**src/rtl/pipeline_hazard_ctrl.sv**
```systemverilog
// pipeline_hazard_ctrl: stage enable/flush sequencing for load-use, branch, mult/div and memory-wait hazards
module pipeline_hazard_ctrl #(
  parameter int MD_LATENCY = 32,
  parameter int CNT_W = 16,
  parameter int REG_W = 5
) (
  input  logic             CLK,
  input  logic             RSTn,
  input  logic [REG_W-1:0] id_rs,
  input  logic [REG_W-1:0] id_rt,
  input  logic             id_uses_rt,
  input  logic [REG_W-1:0] ex_rt,
  input  logic             ex_mem_read,
  input  logic             ex_branch_taken,
  input  logic             md_start,
  input  logic             mem_access,
  input  logic             mem_ready,
  output logic             pc_en,
  output logic             ifid_en,
  output logic             idex_en,
  output logic             exmem_en,
  output logic             memwb_en,
  output logic             ifid_flush,
  output logic             idex_flush,
  output logic             exmem_flush,
  output logic [CNT_W-1:0] stall_cnt,
  output logic [1:0]       state
);
  localparam int MDW = $clog2(MD_LATENCY);
  localparam logic [MDW-1:0] MD_INIT = MDW'(MD_LATENCY - 1);
  localparam logic [1:0] RUN = 2'd0, MD_WAIT = 2'd1, MEM_WAIT = 2'd2;
  // {pc, ifid, idex, exmem, memwb enables, ifid, idex, exmem flushes}
  localparam logic [7:0] C_DEF = 8'b11111_000;
  localparam logic [7:0] C_FRZ = 8'b00000_000;
  localparam logic [7:0] C_MD  = 8'b00011_001;
  localparam logic [7:0] C_BR  = 8'b11111_110;
  localparam logic [7:0] C_LU  = 8'b00111_010;
  localparam logic [7:0] C_RST = 8'b00000_111;
  logic [MDW-1:0] md_cnt, md_nxt;
  logic [1:0] nxt;
  logic [7:0] ctl, run_ctl;
  logic load_use, frz;
  always_comb begin
    load_use = ex_mem_read && ex_rt != '0 && (ex_rt == id_rs || (id_uses_rt && ex_rt == id_rt));
    run_ctl = md_start ? C_MD : ex_branch_taken ? C_BR : load_use ? C_LU : C_DEF;
    frz = state == MEM_WAIT ? !mem_ready : mem_access && !mem_ready;
    if (state == MD_WAIT) begin
      ctl = md_cnt != '0 ? C_MD : C_DEF;
      nxt = md_cnt != '0 ? MD_WAIT : RUN;
      md_nxt = md_cnt != '0 ? md_cnt - 1'b1 : '0;
    end else begin
      ctl = frz ? C_FRZ : run_ctl;
      nxt = frz ? MEM_WAIT : md_start ? MD_WAIT : RUN;
      md_nxt = !frz && md_start ? MD_INIT : md_cnt;
    end
  end
  assign {pc_en, ifid_en, idex_en, exmem_en, memwb_en, ifid_flush, idex_flush, exmem_flush} = RSTn ? ctl : C_RST;
  always_ff @(posedge CLK or negedge RSTn) begin
    if (!RSTn) begin
      state <= RUN;
      md_cnt <= '0;
      stall_cnt <= '0;
    end else begin
      state <= nxt;
      md_cnt <= md_nxt;
      if (!ctl[7] && stall_cnt != '1) stall_cnt <= stall_cnt + 1'b1;
    end
  end
endmodule

```
**config.mk**
```make
export PLATFORM = asap7
export DESIGN_NAME = pipeline_hazard_ctrl
export DESIGN_NICKNAME = d
export VERILOG_FILES = /design/src/rtl/pipeline_hazard_ctrl.sv
export SDC_FILE = /design/constraint.sdc
export NUM_CORES = 1
export LEC_CHECK = 0
export BUFFER_PORTS_ARGS = -buffer_cell BUFx2_ASAP7_75t_R
export CAP_MARGIN = 25
export CORE_AREA = 1 1 7.8 8
export CORNER = WC
export CTS_BUF_LIST = BUFx2_ASAP7_75t_R
export DETAILED_ROUTE_END_ITERATION = 12
export DIE_AREA = 0 0 8.8 9
export GPL_TIMING_DRIVEN = 0
export PLACE_DENSITY_LB_ADDON = 0.1
export SYNTH_ARGS = -nofsm -noshare
export SYNTH_HDL_FRONTEND = slang
export SYNTH_SLANG_ARGS = --single-unit
```
**constraint.sdc**
```tcl
# times in ps, capacitances in fF
create_clock -name CLK -period 541 [get_ports CLK]
set_clock_uncertainty 20 [all_clocks]
set_input_delay 27.05 -clock CLK [delete_from_list [all_inputs] [get_ports CLK]]
set_output_delay 27.05 -clock CLK [all_outputs]
set_load 1 [all_outputs]
```
* Word level (Yosys, flattened, before mapping) *
Index checks and enable logic that the tools add are counted.

cells by class
  add/sub/neg operators = 2
  multiply operators = 0
  div/mod/pow operators = 0
  magnitude comparators = 0
  equal/unequal tests = 5
  shift operators = 0
  muxes and demuxes = 15
  bitwise gates (word level) = 0
  reductions and logical operators = 13

operators by type and width
  operator                                                             number
  8-bit 2-to-1 mux                                                     7
  16-bit by 1-bit adder with 16-bit output (second input constant)     1
  16-bit != test (second input constant)                               1
  5-bit 2-to-1 mux                                                     3
  5-bit == test                                                        2
  5-bit nonzero test                                                   2
  1-bit logical AND                                                    6
  5-bit by 1-bit subtractor with 5-bit output (second input constant)  1
  2-bit 2-to-1 mux                                                     2
  1-bit zero test                                                      3
  1-bit 2-to-1 mux                                                     3
  2-bit by 1-bit == test with 1-bit output (second input constant)     1
  2-bit == test (second input constant)                                1
  2-bit nonzero test                                                   1
  1-bit logical OR                                                     1

word-level totals
  bits in registers = 23
  bits in latches = 0
  bits in writable memories = 0
  bits in read-only memories = 0
  output and inout port bits = 26
  memories = 0

* Longest topological paths before layout *
Gate-level depths: netlist of the first run.

  word-level depth = 11
  gate-level depth with buffers = 9
  gate-level depth less buffers = 6

* Worst setup path after synthesis of the first run *
Ideal clock, no wire load.

  path kind = register to register
  start point = reg stall_cnt[0]
  end point = reg stall_cnt[2]
  arrival time = 481.6 ps
  required time = 483.3 ps
  path slack = 1.8 ps
  stages on the path, launching flop included = 8
  path buffers = 1
  period minus slack after synthesis = 539.2 ps
  path through = DFFASRHQNx1 -> OR5x1 -> OR4x1 -> OR3x2 -> NOR2x2 -> BUFx6f -> OR4x1 -> XNOR2x1

on the way
  longest elaborated chain between the ends = 2
  elaborated cells on any way between the ends = 3

RTL lines
  element                                                                           line  RTL
  start, declared                                                                   26    output logic [CNT_W-1:0] stall_cnt,
  start signal, assigned                                                            66    if (!ctl[7] && stall_cnt != '1) stall_cnt <= stall_cnt + 1'b1;
  branches (longest 2 deep; another with 16-bit by 1-bit adder with 16-bit output)  -

Several ways; the timed one is not identified.
A chain may end at the register's enable or synchronous reset.

* Worst setup path after layout of the first run *
  start point = reg stall_cnt[4]
  end point = reg stall_cnt[6]

Same word-level chain as after synthesis.

==> metrics.txt, run 1 <==
status=completed; Sw Ratio=37.3%; Worst Setup End Kind=flop; Clock Latency Late Sink=73 ps; largest net degree at the start of global routing=24; beginning of the worst hold path=mem_ready; Clock transition at path regs=62 ps; Worst path most repeated cell=OR4x1; row count=25; final core occ=63.7%; FMAX=1890 MHz; critical path type=flop to flop; CTS tree=done; DRT antenna net count=0; sequential share of the synthesized area=40.2%; diode count=0; Placeable Area=45.6 um2; Area Growth Syn to Fin=33.7%; DRC viols=0; die width=between 8 and 9 um; RSZ-0062 raised after global routing=false; Cell Pwr Density=4990 nW/um2; setup TNS=0 ps; Synth top area share=40.2%; fin area=29.0 um2; Vias/cell=5.74; Sink Count=23; leading post-synthesis cells by cell area=DFFASRHQNx1 (40%), XNOR2x2 (9.6%), XNOR2x1 (6.4%), INVx1 (5.0%), OR4x1 (4.2%); Peak VDD IR=about 1200 uV; final wirelength=around 440 um; max-cap violations=0; most frequent cell after synthesis=INVx1; largest area contributor in the netlist=DFFASRHQNx1; final setup violation count=0; GP Congestion=0.510; input/output buffers=between 40 and 50; DR vias=about 1700; GRT Total Usage=7.46%; Warnings, synthesis=1; Final Max Tran Viols=0; first-pass GRT wire length=between 700 and 800 um; clock power share=11.6%; synth cell count leaders=INVx1 (25), DFFASRHQNx1 (23), XNOR2x2 (13), AO21x1 (9), OR4x1 (9); Yosys cell types=31; die area=79.2 um2; Die Y=approximately 9 um; Post-DP HPWL=between 300 and 400 um; total grt overflow=0; Post-Syn Instances=152; worst reg2reg path startpoint=stall_cnt[4]; asr flop ratio synth=between 90% and 100%; worst path arrival time=555 ps; critical-path maximum fanout=10; #FFs+latches synth=23; Net Switching=~54 uW; root buf cell=BUFx2; Critical Path Max Stage Delay=107 ps; Int Power=a little over 90 uW; Post-Syn Area per Cell=between 0.1 and 0.15 um2; Rel. slew slack=51.1%; worst path bufs/invs=1; final hold violation count=0; nets@finish=263; Pre-antenna DRT Iters=2; H-Tree Depth=1; number of global-route vias before repair=1691; Worst Path Required=~570 ps; crit path time final=528 ps; Flop pwr share=38.6%; prevailing post-synth register cell=DFFASRHQNx1; Iter 0 DRT Violations=28; Placed Area=around 28 um2; synthesized cell area=21.7 um2; I/O Pins=49; period utilisation layout=97.7%; CP max-delay cell=DFFASRHQNx1; Worst-Margin Slew=between 150 and 200 ps; fraction of layout cells with a size suffix above 1=43.1%; crit path from=stall_cnt[4]; Comb pwr share=49.8%; Initial Util=47.6%; critical path's top delay family=simple AND/OR/NAND/NOR gates; CTS buffer count=3; clk buf depth=2; Setup crit start kind=flop; min-delay worst type=input port to flop; worst-path cell chain=OR5x1, OR4x1, OR3x2, NOR2x2, BUFx6f, OR4x1, XNOR2x1; Wirelength per Cell=~1.5 um; Leak=between 0.3 and 0.4 uW
final timing paths:
check                      slack, ps  cells past startpoint            to
max reg2reg                       13                      7  stall_cnt[6]
min reg2reg                       68                      1     md_cnt[4]
max in group asynchronous        445                      3  stall_cnt[6]
max                               13                      7  stall_cnt[6]
min in group asynchronous         10                      3  stall_cnt[3]
min                                6                      5      state[1]
logic make-up after synthesis:
kind of cell | Yosys count | synth area share (%)
AND/OR/NAND/NOR | 50 | 23.3
flip-flops | 23 | 40.2
adder cells (fa/ha/maj) | 1 | 0.604
buffers and inverters | 32 | 7.92
XOR/XNOR | 21 | 16.1
AO/OA/AOI/OAI | 24 | 11.8
other | 1 | 0.201
cells in the final DEF (no fill, tap or decap), types with 5 or more instances in the layout:
cell / synthesis / layout
OR4x1: 9 / 9
XNOR2x1: 8 / 8
XNOR2x2: 13 / 13
DFFASRHQNx1: 23 / 23
AND2x2: 6 / 5
OA21x2: 5 / 5
TIEHIx1: 1 / 23
AND3x1: 5 / 5
AO21x1: 9 / 9
BUFx2: 3 / 67
INVx1: 25 / 25
OR5x1: 6 / 6
NAND2x1: 6 / 6
worst register-to-register path, stage delays in order, from the launching register on:
cell	delay [ps]
DFFASRHQNx1	107
OR5x1	94
OR4x1	71
OR3x2	76
NOR2x2	31
BUFx6f	38
OR4x1	35
XNOR2x1	33
stage by stage:
step	hold slack, ps	total power, uW	worst slack, ps	instances
floorplan	-21.2	106	1.77	174
global placement	45.3	122	-32.1	272
detailed placement	44.3	123	-38.1	272
CTS	2.83	147	1.78	289
global route	1.63	151	2.17	289
finish	5.75	145	12.6	289
layer usage:
| layer | wire length [um] | GRT usage (%) | part of all wire [%] | up-vias |
|---|---|---|---|---|
| M3 | 221 | 15.6 | 50 | 107 |
| M6 | 0 | 0 | 0 | 0 |
| M2 | 150 | 14.3 | 34 | 879 |
| M7 | 0 | 0 | 0 | - |
| M4 | 51 | 3.44 | 12 | 25 |
| M1 | - | - | - | 648 |
| M5 | 20 | 3.21 | 4.5 | 0 |
area by class of cell:
class	count	area [um2]
buffer	5	0.525
sequential	23	8.72
timing repair buffer	63	4.67
tap	50	1.46
clock buffer	3	0.219
clock inverter	1	0.0583
multi-input combinational	96	11.3
tie	23	1.01
fill	232	16.5
inverter	25	1.09
flip-flops by register name, summed over array words and instances, names as in the netlist:
name and count:
md_cnt 5, stall_cnt 16, state 2
power groups by stage:
stage | sequential [uW] | combinational (uW) | clock (uW)
4_1_cts | 55.4 | 74.0 | 17.2
3_5_place_dp | 60.2 | 63.2 | 0
2_1_floorplan | 58.4 | 47.3 | 0
6_report | 55.8 | 72.2 | 16.9
5_1_grt | 56.6 | 76.2 | 18.6
3_3_place_gp | 59.7 | 62.1 | 0
timing repair:
item,4_1_cts,5_1_grt
setup endpoints to repair,15,1
hold buffers,3,0
setup buffers,10,2
hold endpoints to repair,24,0
cloned,0,0
resized for setup,4,2
pin swaps,5,4
Note: power is estimated with default switching activity, not from simulation.
==> run 2, diff against run 1 <==
CTS_BUF_LIST = BUFx8_ASAP7_75t_R   (was BUFx2_ASAP7_75t_R)
==> run 2 against run 1 <==
Effect of this change: cell count up 1.4%; critical endpoint is now pc_en; die area unchanged; clock power up 63%; clock-buffer cell count unchanged.
==> metrics.txt, run 2 (synthesized netlist as in run 1, its figures left out) <==
status=completed; FMAX=between 1500 and 2000 MHz; worst path arrival time=roughly 480 ps; Iter 0 DRT Violations=28; GP Congestion=0.510; max-cap violations=0; Clock Latency Late Sink=64 ps; Setup Slack @ Placement=-38.1 ps; Initial Util=47.6%; Die Y=~9 um; commonest non-fill, non-tap cell in the layout=BUFx2; root buf cell=BUFx8; final setup violation count=0; post-route non-filler standard cell count=between 200 and 300; Peak VDD IR=1880 uV; DRT antenna net count=0; DRC viols=0; total grt overflow=0; diode count=0; critical path type=flop to output port; input/output buffers=48; Clock transition at path regs=approximately 24 ps; row count=25; Area Growth Syn to Fin=36.6%; Worst Path Required=about 490 ps; sum of routed wire segments on M2=152 um; Biggest register=stall_cnt; worst setup path end=pc_en; GRT Total Usage=7.07%; Pre-antenna DRT Iters=2; crit path time final=526 ps; FF-to-FF path depth=7; first-pass GRT wire length=715 um; CTS buffer count=3; Inst Count DP=272; multi-input combinational cell area=approximately 11 um2; fill cell count=238; Post-DP HPWL=350 um; min-delay worst type=input port to flop; Worst-Margin Slew=155 ps; final wirelength=431 um; Setup crit start kind=flop; I/O Pins=49; Reg2Reg Setup Slack=15 ps; Sink Count=23; Largest regs=stall_cnt x16, md_cnt x5, state x2; Routed M4 length=approximately 49 um; CTS tree=done; crit path from=md_cnt[0]; die width=8.80 um; worst reg2reg path startpoint=stall_cnt[2]; Vias/cell=5.59; fraction of layout cells with a size suffix above 1=44.0%; Cell Pwr Density=5300 nW/um2; RSZ-0062 raised after global routing=false; most frequent cells in the layout=BUFx2 (66), INVx1 (25), DFFASRHQNx1 (23), TIEHIx1 (23), XNOR2x2 (13); Register Area=8.72 um2; largest net degree at the start of global routing=24; Worst Setup End Kind=output port; fin worst setup slack=14.8 ps; Wirelength per Cell=1.47 um; Rel. slew slack=51.6%; die area=between 70 and 80 um2; Leak=0.327 uW; Worst R2R End=stall_cnt[6]; DR vias=1638; nets@finish=approximately 270; number of global-route vias before repair=1654; Final Max Tran Viols=0; critical-path maximum fanout=8; max reg flops=16; clk buf depth=2; Routed M3 length=212 um; Placeable Area=45.6 um2; period utilisation layout=between 90% and 100%; H-Tree Depth=1; final hold violation count=0
run 2: stage by stage:
step                      setup TNS, ps  cell area (um2)  total power (uW)  utilization, %  hold WS, ps
after floorplan                       0             22.7               106               -        -21.2
after global placement             -299             27.6               122            60.6         45.3
after detailed placement           -369             27.6               123            60.6         44.3
after CTS                         -17.4             28.6               152            62.8         1.76
after global routing                  0             29.7               164            65.1         5.04
final                                 0             29.7               157            65.1        0.831
run 2: layout make-up:
| class | count | share of cell area, % |
|---|---|---|
| sequential | 23 | 29.4 |
| clock buffer | 3 | 1.77 |
| tap | 50 | 4.92 |
| tie | 23 | 3.39 |
| multi-input combinational | 96 | 38.1 |
| buffer | 7 | 2.36 |
| timing repair buffer | 65 | 16.2 |
| clock inverter | 1 | 0.197 |
| inverter | 25 | 3.69 |
run 2: timing repair:
action	4_1_cts	5_1_grt
setup buffers	3	12
hold endpoints to repair	23	0
setup endpoints to repair	15	10
pin swaps	2	3
hold buffers	2	0
resized for setup	2	4
run 2: report_power, final:
part | switching (uW) | leakage, uW | total (uW) | internal, uW
Combinational | 33.3 | 0.265 | 72.5 | 39.0
Sequential | 8.92 | 0.0518 | 57.3 | 48.4
Clock | 12.3 | 0.0106 | 27.5 | 15.2
Total | 54.5 | 0.327 | 157 | 102
run 2: per-layer routing:
metal	track usage, %	vias up	part of all wire [%]
M1	-	655	-
M2	13.9	866	35
M3	14.9	96	49
M4	3.28	21	11
M5	2.47	0	3.9
M6	0	0	0
M7	0	-	0
run 2: how the worst min path moves through the flow:
stage,from,to,slack [ps],cells past startpoint
global route,mem_ready,state[1],5,4
floorplan,RSTn,md_cnt[0],-21,0
finish,mem_ready,state[1],0.8,4
global placement,RSTn,stall_cnt[10],45,1
CTS,mem_ready,state[1],2,4
detailed placement,RSTn,stall_cnt[10],44,1
run 2: worst max-delay path, stage by stage, from the launching register on:
cell	delay, ps
DFFASRHQNx1	84
BUFx3	38
NAND3x1	19
OR5x1	66
BUFx3	38
AND3x1	28
AOI22x1	28
BUFx6f	37
AND2x4	29
BUFx3	24
BUFx6f	21
